### config.mk
export PLATFORM = ihp-sg13g2
export DESIGN_NAME = matrix_bank_loader
export DESIGN_NICKNAME = d
export VERILOG_FILES = /design/src/rtl/matrix_bank_loader.sv
export SDC_FILE = /design/constraint.sdc
export NUM_CORES = 1
export LEC_CHECK = 0
export ABC_AREA = 1
export ABC_CLOCK_PERIOD_IN_PS = 3000
export BUFFER_PORTS_ARGS = -buffer_cell sg13g2_buf_2
export CORE_UTILIZATION = 40
export CTS_BUF_LIST = sg13g2_buf_2
export DETAILED_ROUTE_END_ITERATION = 10
export GPL_ROUTABILITY_DRIVEN = 0
export PLACE_DENSITY = 0.72
export SLEW_MARGIN = 10
export SYNTH_ARGS = -nofsm -noshare
export SYNTH_HDL_FRONTEND = slang
export SYNTH_SLANG_ARGS = --single-unit
### constraint.sdc
create_clock -name clk -period 3 [get_ports clk]
set_clock_uncertainty 0.1 [all_clocks]
set_input_delay 0.3 -clock clk [delete_from_list [all_inputs] [get_ports clk]]
set_output_delay 0.3 -clock clk [all_outputs]
set_load 0.01 [all_outputs]
### src/rtl/matrix_bank_loader.sv
// Streams value1/value2 word pairs into NUM_MAT dual-port matrix RAMs, filling banks in order.
// Optional running checksum of accepted beats is built when LOADER_CHECKSUM_EN is defined.
module matrix_bank_loader #(
  parameter int DATA_W  = 32,
  parameter int ADDR_W  = 14,
  parameter int NUM_MAT = 3
) (
  input  logic                          clk,
  input  logic                          reset,
  input  logic                          start,
  input  logic [NUM_MAT*(ADDR_W-1)-1:0] len_pairs,
  input  logic                          in_valid,
  output logic                          in_ready,
  input  logic [DATA_W-1:0]             value1,
  input  logic [DATA_W-1:0]             value2,
  output logic [ADDR_W-1:0]             addr_a,
  output logic [ADDR_W-1:0]             addr_b,
  output logic [DATA_W-1:0]             din_a,
  output logic [DATA_W-1:0]             din_b,
  output logic [NUM_MAT-1:0]            en,
  output logic [NUM_MAT-1:0]            we_a,
  output logic [NUM_MAT-1:0]            we_b,
  output logic [2:0]                    bank_idx,
  output logic                          busy,
  output logic                          done,
  output logic [DATA_W-1:0]             checksum
);

  localparam int LW = ADDR_W - 1;

  typedef enum logic [1:0] {IDLE, LOAD, DONE} state_t;

  state_t              state;
  logic [NUM_MAT*LW-1:0] lens_q;
  logic [LW-1:0]       k;
  logic [LW-1:0]       cur_len;
  logic [NUM_MAT-1:0]  bank_onehot;
  logic                accept;
  logic [3:0]          start_bank;
  logic [3:0]          next_bank;

  // Lowest-numbered bank at or above 'from' with a nonzero length, as {found, index}.
  function automatic logic [3:0] find_bank(input logic [NUM_MAT*LW-1:0] l, input int from);
    find_bank = '0;
    for (int i = NUM_MAT - 1; i >= 0; i--) begin
      if (i >= from && l[i*LW +: LW] != '0) begin
        find_bank = {1'b1, 3'(i)};
      end
    end
  endfunction

  assign busy        = (state == LOAD);
  assign in_ready    = busy;
  assign accept      = in_valid & busy;
  assign bank_onehot = NUM_MAT'(1) << bank_idx;
  assign start_bank  = find_bank(len_pairs, 0);
  assign next_bank   = find_bank(lens_q, int'(bank_idx) + 1);

  always_comb begin
    cur_len = '0;
    for (int i = 0; i < NUM_MAT; i++) begin
      if (bank_idx == 3'(i)) begin
        cur_len = lens_q[i*LW +: LW];
      end
    end
  end

  // Zero-length banks are skipped when choosing the next bank, so the last beat of one
  // bank and the first beat of the next land on consecutive edges.
  always_ff @(posedge clk) begin
    if (reset) begin
      state    <= IDLE;
      lens_q   <= '0;
      k        <= '0;
      bank_idx <= '0;
      addr_a   <= '0;
      addr_b   <= '0;
      din_a    <= '0;
      din_b    <= '0;
      en       <= '0;
      we_a     <= '0;
      we_b     <= '0;
      done     <= 1'b0;
    end else begin
      en   <= '0;
      we_a <= '0;
      we_b <= '0;
      case (state)
        IDLE, DONE: begin
          if (start) begin
            lens_q   <= len_pairs;
            k        <= '0;
            done     <= 1'b0;
            bank_idx <= start_bank[2:0];
            state    <= start_bank[3] ? LOAD : DONE;
          end else if (state == DONE) begin
            done <= 1'b1;
          end
        end
        LOAD: begin
          if (accept) begin
            en     <= bank_onehot;
            we_a   <= bank_onehot;
            we_b   <= bank_onehot;
            addr_a <= {k, 1'b0};
            addr_b <= {k, 1'b1};
            din_a  <= value1;
            din_b  <= value2;
            if (k == cur_len - LW'(1)) begin
              k <= '0;
              if (next_bank[3]) begin
                bank_idx <= next_bank[2:0];
              end else begin
                state <= DONE;
              end
            end else begin
              k <= k + LW'(1);
            end
          end
        end
        default: state <= IDLE;
      endcase
    end
  end

`ifdef LOADER_CHECKSUM_EN
  always_ff @(posedge clk) begin
    if (reset) begin
      checksum <= '0;
    end else if (start && state != LOAD) begin
      checksum <= '0;
    end else if (accept) begin
      checksum <= checksum + value1 + value2;
    end
  end
`else
  assign checksum = '0;
`endif

endmodule

==> run summary, run 1 <==
In this run, the number of DRC markers left after iteration 0 of detailed routing was 399. For this run, global-route usage on Metal3 was measured as 14.4%. Setup repair after global routing left no endpoint under its margin.

The net switching fraction of the power is 22.6%, and the port buffer count is 211. The tools report the worst-case vdd ir drop as 3.10 mV. Share of total power in sequential cells: 63.6%. The die is 212 µm wide.

For the distinct cell type count after synthesis, the log shows 30. Across the whole layout, storage elements account for 6760 µm². The run gives 18.4% as the fraction of power consumed by the clock network. After synthesis the netlist holds a flip-flop and latch count of 138.

Summed over all nets, the switching power comes to 0.977 mW. TritonCTS built the clock tree. Global routing used 9.47% of the available tracks across all layers. The final layout contains 1436 nets. No sink is reached through more buffers than the 3 on the longest clock path. The run gives 0.991% as the global-route Metal4 utilization.

The class of the tightest hold or removal check is primary input to register. The tool flagged a number of max-cap violations equal to 0. The total global routing overflow was 0; the post-detailed-placement half-perimeter wirelength was 23400 µm. Cells fill 57.3% of the core in the end.

The number of instances in the synthesized netlist was 830. In the post-synthesis netlist, the biggest area contributors are sg13g2_dfrbpq_1 (54%), sg13g2_o21ai_1 (9.0%), sg13g2_a21oi_1 (8.9%), sg13g2_inv_1 (5.7%), sg13g2_buf_1 (5.3%). The predominant post-synthesis flop cell was sg13g2_dfrbpq_1. For the pin with the worst max-slew slack, the measured transition is 0.346 ns.

The final reports fail on fanout limit. The root buffer selected by CTS was sg13g2_buf_2. STA puts the critical path data arrival time at 2.79 ns. After global routing, the most crowded layer is Metal2. In this run, the combinational gates consume 18.0% of the power. Of the available clock period, the critical path in the final layout requires 86.4%. The total die area is 45100 µm², and the initial antenna violation count is 0. Counting instances in the post-synthesis netlist gives the leading cell types as sg13g2_dfrbpq_1 (138), sg13g2_inv_1 (132), sg13g2_o21ai_1 (125), sg13g2_a21oi_1 (123), sg13g2_buf_1 (91). The insertion delay of the later-clocked pin in the worst-skew pair is 0.43 ns, and the number of CTS-inserted buffers is 49. After synthesis the cells add up to 12600 µm². Averaged over all synthesized cells, the footprint is 15.1 µm². The worst setup path is of the register to register kind. Critical path's largest stage delay: 0.28 ns. The placed standard-cell area came out at 15400 µm². The worst hold margin was 0.158 ns. The total number of yosys warnings was 1.

For the total length of routed wires, the log shows 32400 µm. The final route contains 6948 vias. The logs give 17600 µm² for the summed area of non-filler cells in the final layout and 0 for the remaining design rule violation count. The smallest clock period supported by the final layout is computed as 2.59 ns. The analysis attributes to cell leakage a power of 934 nW. The clock-pin slew on the worst setup and hold paths was 0.06 ns; the share of Yosys cell area claimed by the top area cell type was 53.8%. STA classifies the critical path endpoint as a register. Standard cell with the maximum stage delay on the critical path: sg13g2_dfrbpq_1. Top cell type by total area after synthesis: sg13g2_dfrbpq_1. The tools report the startpoint kind of the worst setup timing path as a register. Walking the worst path, the cells encountered are inv_4 -> nand2_2 -> buf_1 -> nor2_1 -> nor3_2 -> inv_1 -> nor3_2 -> nand4_1 -> nor3_2 -> nand3_1 -> xnor2_1 -> xnor2_1 -> nand3_1 -> nand2_2 -> a21o_2 -> buf_1 -> nor2_1.

The die is 212 µm tall. Most repeated cell in the gate-level netlist after synthesis: sg13g2_dfrbpq_1. Setup total negative slack on the finished layout was measured at 0 ns. The Metal2 usage was 23.6%. The most frequent cell on the critical path is sg13g2_nor3_2. The flow ran to the end, but the final reports show violations.

The initial core utilization was 40.9%. Along the worst path, the maximum fanout reaches 8. The fraction of layout cells with a size suffix above 1 works out to 22.1%. In the routed layout, each cell is associated on average with a via count of 5.20. The first global-routing pass estimated 48900 µm of wire.

The clock net in this run drives a total of 138 sinks. In this run the number of H-tree levels came out at 5. The via count of the first global-routing pass is 7043, and the final setup violation count is 0.

The count of fill cells added during filler insertion is 1623. The area growth from synthesis to layout is 40.1%. The max-fanout violation count is 1, and the internal power consumption is 3.35 mW. The logs give 0.41 ns for the setup slack on the worst flop-to-flop path and 4290 µm² for the footprint of the multi-input gates. The floorplan has 46 rows. The portion of the post-synthesis area used by sequential elements was 53.8%; the number of nets still failing antenna checks after routing was 0. STA puts the critical path data required time at 3.20 ns. The power density normalized to cell area came out at 246 nW/µm².

During tapcell insertion the tool placed 0 well taps. For the top-level port count, the log shows 246. The average wire per standard cell is 24.3 µm, and the relative max-transition margin is 86.2%. The number of hold violations in the final report was 0; the final-report max-slew violation count was 0. The first detailed-routing pass ran for 5 iterations.

The run gives 30700 µm² as the placeable core area. Entering global routing, the biggest net connects 17 pins. 0 antenna diodes ended up in the layout. For the maximum operating frequency, the log shows 386 MHz.
-- kinds of logic (layout without fill, tap and decap cells) --
family | Yosys count | after routing | synth area share (%)
buf+inv | 233 | 570 | 12.0
compound gates | 257 | 257 | 18.9
other cells | 2 | 172 | 0.115
flops | 138 | 138 | 53.8
simple gates | 180 | 180 | 12.9
xor+xnor | 20 | 20 | 2.31
-- sequential cells by signal, summed over array words and instances (netlist names) --
signal and count:
k 13, bank_idx 2, we_b 3, addr_b 14, din_b 32, state 2, din_a 32, done 1
lens_q 39
-- power by group through the flow --
stage / Combinational (mW) / Sequential (mW) / Clock (mW)
after global placement: 0.660 / 2.79 / 0
after global routing: 0.862 / 2.76 / 0.903
after CTS: 0.758 / 2.75 / 0.810
after floorplan: 0.427 / 2.79 / 0
after detailed placement: 0.672 / 2.79 / 0
final: 0.779 / 2.75 / 0.797
-- worst max-delay path: cells and delay by family (launching register included) --
| family | cells | cell delay [ns] |
|---|---|---|
| and+or+nand+nor | 10 | 1.15 |
| buffers and inverters | 4 | 0.50 |
| DFF | 1 | 0.28 |
| xor gates and xnor gates | 2 | 0.24 |
| AOI/OAI and AO/OA | 1 | 0.18 |
-- worst paths after layout --
| path | cells after the start | startpoint | endpoint |
|---|---|---|---|
| setup reg to reg | 17 | bank_idx[1] | k[3] |
| hold reg to reg | 2 | din_a[24] | din_a[24] |
| setup / recovery | 17 | bank_idx[1] | k[3] |
| hold / removal | 4 | start | lens_q[2] |
-- per-stage QoR --
stage / std cells / power (mW) / setup slack [ns]
CTS: 1336 / 4.32 / 0.411
global placement: 1173 / 3.45 / 0.529
finish: 1337 / 4.33 / 0.408
global route: 1337 / 4.53 / 0.116
floorplan: 1000 / 3.22 / 0.956
detailed placement: 1173 / 3.46 / 0.440
-- cells in the final DEF (no fill, tap or decap), drive strengths merged, types with 5 or more instances in the layout --
cell and n:
nand3 23, a221oi 5, buf 317, nand2b 5
tiehi 138, nor2 45, nand4 11, tielo 34
xnor2 20, nor2b 8, dlygate4sd3 105, nor4 9
nand2 61, nor3 14, inv 148, a21oi 123
dfrbpq 138, o21ai 125
-- routing by layer --
layer	part of all wire, %	routed length (µm)
Metal5	0	0
Metal4	5.0	1610
Metal2	52	16700
Metal3	44	14100
-- final cells by class --
type                            instances  share of cell area [%]
Timing Repair Buffer                  373                    23.0
Clock inverter                         10                   0.309
Inverter                              138                    4.39
Tie cell                              172                    7.09
Multi-Input combinational cell        457                    24.3
Clock buffer                           49                    2.52
Sequential cell                       138                    38.4
-- timing repair --
item                                   CTS  global route
setup buffers                            0             0
hold buffers                           104             1
endpoints found under the hold margin  105             2
gates resized for setup                  0             0
(Power assumes the default switching activity.)
==> run 2: changes to the inputs <==
--- a/config.mk
+++ b/config.mk
@@ -10,2 +10,3 @@
 export BUFFER_PORTS_ARGS = -buffer_cell sg13g2_buf_2
+export CAP_MARGIN = 10
 export CORE_UTILIZATION = 40
@@ -14,3 +15,3 @@
 export GPL_ROUTABILITY_DRIVEN = 0
-export PLACE_DENSITY = 0.72
+export PLACE_DENSITY = 0.65
 export SLEW_MARGIN = 10
--- a/constraint.sdc
+++ b/constraint.sdc
@@ -4,2 +4,2 @@
 set_output_delay 0.3 -clock clk [all_outputs]
-set_load 0.01 [all_outputs]
+set_load 0.05 [all_outputs]
==> run 2 against run 1 <==
The flow still finishes with violations (fanout limit); critical path depth is the same; cell area grew 0.21%; sequential power is essentially flat; hold slack lost 0.094 ns; combinational power grew 27%; fmax grew 0.28%; critical endpoint is now k[8]; largest power group unchanged.
==> run summary, run 2 (same netlist as run 1, synthesis figures left out) <==
The run finished, with violations left. Violated checks: fanout limit (unchanged). The endpoint of the most critical register-to-register path was k[8] (was k[3]).

The total die area was 45100 µm² (unchanged); the routed length on Metal2 was 16300 µm (was 16700 µm). The count of maximum capacitance violations came out at 0 (unchanged). Launch point of the worst reg-to-reg path: bank_idx[1] (unchanged). The clock-pin slew on the worst setup and hold paths is 0.06 ns (about the same). The footprint of the multi-input gates is 4290 µm² (unchanged), and the detailed router's first-iteration violation count is 422 (was 399). The power density normalized to cell area was 257 nW/µm² (was 246 nW/µm²). The logs give 1 (unchanged) for the max-fanout violation count and 0 (unchanged) for the well tap count.

The tools report the number of buffers between clock root and the deepest sink as 3 (unchanged). The tools report the total length of routed wires as 31700 µm (was 32400 µm). The row count was 46 (unchanged). For the maximum operating frequency, the log shows 387 MHz (was 386 MHz).

TritonCTS built the clock tree. Post-detailed-placement half-perimeter wirelength: 23300 µm (was 23400 µm). The slew of the pin with the lowest slew margin was 0.354 ns (was 0.346 ns); the detailed-router iteration count before antenna repair was 5 (unchanged). Largest delay contributor family on the critical path: simple AND/OR/NAND/NOR gates (unchanged). Setup repair after global routing left no endpoint under its margin.

Registers with the most flip-flops: lens_q x39, din_a x32, din_b x32 (unchanged). The number of nets still failing antenna checks after routing was 0 (unchanged); the worst hold path cell count was 3 (was 4). Hold path endpoint: lens_q[4] (was lens_q[2]). The tools report the number of buffers inserted to repair setup after CTS as 0 (unchanged).

The logs give 0 ns (unchanged) for the summed negative setup slack over all endpoints and 0 (unchanged) for the remaining design rule violation count. The most frequent cell on the critical path is sg13g2_nor3_2 (unchanged). The tools report the data arrival time of the critical path as 2.80 ns (was 2.79 ns).

The initial core utilization was 40.9% (unchanged); the horizontal extent of the die was 212 µm (unchanged). The logs give 1441 (was 1436) for the number of nets at the end of the flow and 138 (unchanged) for the number of sinks on the clock net. Post-detailed-route via-to-cell ratio: 5.05 (was 5.20). The final-report max-slew violation count was 0 (unchanged). The area overhead of the layout relative to synthesis came out at 40.4% (was 40.1%).

The cell count of the worst reg-to-reg path was 17 (unchanged). Maximum fanout count along the critical path: 8 (unchanged). The total global routing track utilization came out at 9.24% (was 9.47%).

The minimum setup slack after placement is 0.420 ns (was 0.440 ns), and the setup slack on the worst flop-to-flop path is 0.42 ns (was 0.41 ns). The via count of the first global-routing pass is 7023 (was 7043), and the placeable core area is 30700 µm² (unchanged). The count of buffering cells on the critical path with inverters included works out to 4 (unchanged).

Worst path cell trace: inv_4 -> nand2_2 -> buf_1 -> nor2_1 -> nor3_2 -> inv_1 -> nor3_2 -> nand4_1 -> nor3_2 -> nand3_1 -> xnor2_1 -> xnor2_1 -> nand3_1 -> nand2_2 -> a21o_2 -> buf_1 -> nor2_2 (was inv_4 -> nand2_2 -> buf_1 -> nor2_1 -> nor3_2 -> inv_1 -> nor3_2 -> nand4_1 -> nor3_2 -> nand3_1 -> xnor2_1 -> xnor2_1 -> nand3_1 -> nand2_2 -> a21o_2 -> buf_1 -> nor2_1). Total vias in the final route: 6774 (was 6948). The count of fill cells added during filler insertion was 1672 (was 1623). The sequential cell area was 6760 µm² (unchanged).

For the initial antenna violation count, the log shows 0 (unchanged). The tools report the startpoint kind of the worst setup timing path as a register (unchanged). The total leakage power was 924 nW (was 934 nW); the floorplan die height was 212 µm (unchanged). For the insertion delay of the later-clocked pin in the worst-skew pair, the log shows 0.43 ns (about the same).

The run gives 3.21 ns (was 3.20 ns) as the required time at the worst-slack endpoint. The final setup violation count is 0 (unchanged). The tools report the endpoint type of the worst setup path as a register (unchanged).

The class of the tightest hold or removal check is primary input to register (unchanged). The tools report the root buffer selected by CTS as sg13g2_buf_2 (unchanged). The depth of the CTS H-tree was 5 (unchanged). The wire length of the first global-routing pass came out at 47800 µm (was 48900 µm). For the number of hold violations in the final report, the log shows 0 (unchanged). For the worst-case vdd ir drop, the log shows 3.48 mV (was 3.10 mV).

The port buffer count is 211 (unchanged). Most common cell after layout, fill and taps aside: sg13g2_buf_2 (unchanged). The time the final worst path needs with I/O delays and setup is 2.58 ns (was 2.59 ns).

The maximum number of pins on one net before global-route repair was 17 (unchanged). The run gives 49 (unchanged) as the number of CTS-inserted buffers. Top-level port count: 246 (unchanged).

The average wire per standard cell works out to 23.6 µm (was 24.3 µm). The logs give 1342 (was 1337) for the final non-filler cell total and 0 (unchanged) for the number of resized instances in the post-cts repair step. The tools report the relative max-transition margin as 85.9% (was 86.2%).

The tools report the least setup slack across all paths after layout as 0.416 ns (was 0.408 ns). The fraction of layout cells with a size suffix above 1 came out at 22.1% (about the same). The Metal4 wirelength from detailed routing is 1210 µm (was 1610 µm), and the count of antenna diodes in the layout is 0 (unchanged).

Standard cell with the maximum stage delay on the critical path: sg13g2_dfrbpq_1 (unchanged). The register with the most flip-flops is lens_q (unchanged). The post-placement cell count was 1178 (was 1173).

Commonest cells after routing, fill and taps aside: sg13g2_buf_2 (260), sg13g2_inv_1 (142), sg13g2_dfrbpq_1 (138), sg13g2_tiehi (138), sg13g2_o21ai_1 (125) (unchanged). The total global routing overflow is 0 (unchanged), and the share of the cycle needed by the critical path after routing is 86.1% (was 86.4%). The startpoint-to-endpoint class of the critical path was register to register (unchanged). The run gives 14100 µm (about the same) as the Metal3 wire length. Critical path's largest stage delay: 0.28 ns (about the same). The tools report the launch instance of the worst min-delay path as start (unchanged).

The number of flip-flops under the largest register name works out to 39 (unchanged).
## run 2: report_power, final
group | internal [mW] | switching, mW
Clock | 0.331 | 0.461
Sequential | 2.68 | 0.0671
Combinational | 0.343 | 0.644
## run 2: final cells by class
| cell class | count | area share [%] |
|---|---|---|
| sequential | 138 | 38.3 |
| multi-input combinational | 457 | 24.3 |
| timing repair buffer | 378 | 23.1 |
| tie | 172 | 7.07 |
| inverter | 138 | 4.38 |
| clock buffer | 49 | 2.52 |
| clock inverter | 10 | 0.308 |
## run 2: through the flow
stage	power (mW)	instance area, µm²	hold WS (ns)	util [%]
2_1_floorplan	3.43	13800	0.166	-
3_3_place_gp	3.66	15400	0.175	50.2
3_5_place_dp	3.68	15400	0.177	50.2
4_1_cts	4.54	17600	0.00517	57.4
5_1_grt	4.74	17600	0.00277	57.4
6_report	4.53	17600	0.0643	57.4
## run 2: tightest hold or removal path, cell delays in order
cell and delay, ns:
sg13g2_buf_2 0.06, sg13g2_nand2_1 0.13, sg13g2_a21oi_1 0.09
## run 2: repair_timing
action                                  4_1_cts  5_1_grt
hold buffers                                104        1
endpoints found under the setup margin        0        0
endpoints found under the hold margin       108        1
## run 2: worst max path at each step
stage | from | to | slack [ns] | depth (start not counted)
global route | bank_idx[1] | k[8] | 0.11 | 19
CTS | bank_idx[1] | k[8] | 0.39 | 17
detailed placement | bank_idx[1] | k[8] | 0.42 | 17
floorplan | bank_idx[1] | k[6] | 0.80 | 17
finish | bank_idx[1] | k[8] | 0.42 | 17
global placement | bank_idx[1] | k[10] | 0.50 | 17
## run 2: routing by layer
metal / vias to the layer above / part of all wire [%] / GRT usage, %
Metal1: 3602 / - / -
Metal2: 3005 / 52 / 22.4
Metal3: 167 / 45 / 14.8
Metal5: - / 0 / 0
Metal4: 0 / 3.8 / 0.667
==> run 3: changes to the inputs <==
Settings changed: REMOVE_ABC_BUFFERS set to 1.
==> run 3 against run 2 <==
The flow still finishes with violations (fanout limit); wire length fell by 1.8%; clock power is 2% higher; critical path depth unchanged; count of clock-buffer cells in the layout stayed put; first-iteration DRC count decreased by 23%; worst setup slack improved by 0.0019 ns; critical path type unchanged; largest cell class unchanged.
==> run summary, run 3 (same netlist as run 1, synthesis figures left out) <==
Violated checks: fanout limit (unchanged). Data arrival time of the critical path: 2.79 ns (was 2.80 ns). The port buffer count works out to 211 (unchanged). The most common cell after layout, fill and taps aside is sg13g2_buf_2 (unchanged). The via count of the first global-routing pass is 6783 (was 7023), and the number of CTS-inserted buffers is 49 (unchanged). The total die area is 45100 µm² (unchanged), and the number of flip-flops under the largest register name is 39 (unchanged). The number of buffers between clock root and the deepest sink is 3 (unchanged). The logs give 0 (unchanged) for the count of maximum capacitance violations and 0 (unchanged) for the number of hold violations in the final report. The initial antenna violation count was 0 (unchanged). The tools report the number of sinks on the clock net as 138 (unchanged). The slew of the pin with the lowest slew margin is 0.366 ns (was 0.354 ns). The run gives 15400 µm² (about the same) as the placed standard-cell area.

The time the final worst path needs with I/O delays and setup works out to 2.58 ns (about the same). The tools report the count of hold buffers inserted by post-cts repair as 102 (was 104). The endpoint type of the worst setup path is a register (unchanged).

The total design power was 4.54 mW (was 4.53 mW); the post-detailed-placement half-perimeter wirelength was 23300 µm (about the same). The summed negative setup slack over all endpoints is 0 ns (unchanged), and the initial core utilization is 40.9% (unchanged). For the worst-case vdd ir drop, the log shows 2.12 mV (was 3.48 mV).

The final-report max-slew violation count came out at 0 (unchanged). The root buffer selected by CTS was sg13g2_buf_2 (unchanged). The run gives 30700 µm² (unchanged) as the placeable core area.

Worst path cell trace: inv_4 -> nand2_2 -> buf_1 -> nor2_1 -> nor3_2 -> inv_1 -> nor3_2 -> nand4_1 -> nor3_2 -> nand3_1 -> xnor2_1 -> xnor2_1 -> nand3_1 -> nand2_2 -> a21o_2 -> buf_1 -> nor2_2 (unchanged). Setup slack on the worst flop-to-flop path: 0.42 ns (about the same). Commonest cells after routing, fill and taps aside: sg13g2_buf_2 (260), sg13g2_inv_1 (142), sg13g2_dfrbpq_1 (138), sg13g2_tiehi (138), sg13g2_o21ai_1 (125) (unchanged). The tools report the total global routing track utilization as 8.94% (was 9.24%). The startpoint kind of the worst setup timing path was a register (unchanged). The maximum number of pins on one net before global-route repair is 17 (unchanged). Power density normalized to cell area: 258 nW/µm² (was 257 nW/µm²).

The count of buffering cells on the critical path with inverters included is 4 (unchanged). The floorplan die height works out to 212 µm (unchanged). Registers with the most flip-flops: lens_q x39, din_a x32, din_b x32 (unchanged).

The share of the cycle needed by the critical path after routing is 86.1% (about the same), and the maximum fanout count along the critical path is 8 (unchanged). Insertion delay of the later-clocked pin in the worst-skew pair: 0.44 ns (was 0.43 ns). The critical path's largest stage delay is 0.27 ns (was 0.28 ns), and the wire length of the first global-routing pass is 46400 µm (was 47800 µm). The tools report the summed area of non-filler cells in the final layout as 17600 µm² (about the same). The total global routing overflow is 0 (unchanged), and the area overhead of the layout relative to synthesis is 40.3% (was 40.4%).

Register with the most flip-flops: lens_q (unchanged). The tools report the depth of the CTS H-tree as 5 (unchanged). The standard cell with the maximum stage delay on the critical path was sg13g2_dfrbpq_1 (unchanged). The run gives 57.4% (about the same) as the final core area utilization. For the total vias in the final route, the log shows 6749 (was 6774). The most frequent cell on the critical path was sg13g2_nor3_2 (unchanged). The detailed-router iteration count before antenna repair came out at 4 (was 5).

The required time at the worst-slack endpoint was 3.21 ns (about the same). The startpoint-to-endpoint class of the critical path is register to register (unchanged). The max-fanout violation count was 1 (unchanged). The run gives 0 (unchanged) as the number of resized instances in the post-cts repair step. The final setup violation count was 0 (unchanged); the detailed router's first-iteration violation count was 325 (was 422). The horizontal extent of the die is 212 µm (unchanged). The class of the tightest hold or removal check was primary input to register (unchanged). The tools report the count of antenna diodes in the layout as 0 (unchanged). The average wire per standard cell works out to 23.2 µm (was 23.6 µm). The tools report the relative max-transition margin as 85.4% (was 85.9%).

The well tap count is 0 (unchanged). TritonCTS built the clock tree. The number of nets at the end of the flow came out at 1439 (was 1441).

The tools report the row count as 46 (unchanged). The largest delay contributor family on the critical path was simple AND/OR/NAND/NOR gates (unchanged). The run gives 387 MHz (about the same) as the maximum operating frequency. The logs give 31100 µm (was 31700 µm) for the total length of routed wires and 0 (unchanged) for the number of buffers inserted to repair setup after CTS.

For the top-level port count, the log shows 246 (unchanged). The tools report the total leakage power as 925 nW (was 924 nW). Number of nets still failing antenna checks after routing: 0 (unchanged). The flow ran to the end, but the final reports show violations.

The post-detailed-route via-to-cell ratio is 5.04 (was 5.05), and the fraction of layout cells with a size suffix above 1 is 22.1% (about the same). Setup repair after global routing left no endpoint under its margin. The tools report the remaining design rule violation count as 0 (unchanged). The clock-pin slew on the worst setup and hold paths is 0.05 ns (was 0.06 ns).
[run 3: layout make-up]
class                      instances  area (µm²)
inverter                         138         773
clock buffer                      49         445
multi-input combinational        457        4290
sequential                       138        6760
fill                            1670       13100
tie                              172        1250
clock inverter                    10        54.4
timing repair buffer             376        4060
[run 3: through the flow]
step	instances	setup WS, ns	hold slack [ns]
floorplan	905	-1.31	0.167
global placement	1176	0.511	0.174
detailed placement	1176	0.442	0.177
CTS	1337	0.424	0.00102
global route	1340	0.171	0.111
finish	1340	0.418	0.142
[run 3: path summary, 6_finish.rpt]
path,from,to,depth (start not counted)
worst max-delay path,bank_idx[1],k[8],17
worst min-delay path,start,done,4
worst max register to register,bank_idx[1],k[8],17
worst min register to register,done,done,2
[run 3: power by group]
group	total, mW	internal (mW)	switching [mW]
clock network	0.804	0.331	0.472
logic	0.985	0.342	0.643
registers	2.75	2.68	0.0687
total	4.54	3.36	1.18
[run 3: routing by layer]
layer / wire length [µm] / global-route usage, % / part of all wire (%)
Metal5: 0 / 0 / 0
Metal4: 502 / 0.0392 / 1.6
Metal3: 14000 / 14.4 / 45
Metal2: 16500 / 22.1 / 53
[run 3: worst register-to-register path, stage by stage (launching register included)]
cell             delay (ns)
sg13g2_dfrbpq_1        0.27
sg13g2_inv_4           0.06
sg13g2_nand2_2         0.04
sg13g2_buf_1           0.16
sg13g2_nor2_1          0.07
sg13g2_nor3_2          0.14
sg13g2_inv_1           0.08
sg13g2_nor3_2          0.11
sg13g2_nand4_1         0.18
sg13g2_nor3_2          0.13
sg13g2_nand3_1         0.13
sg13g2_xnor2_1         0.12
sg13g2_xnor2_1         0.12
sg13g2_nand3_1         0.17
sg13g2_nand2_2         0.12
sg13g2_a21o_2          0.16
sg13g2_buf_1           0.24
sg13g2_nor2_2          0.06
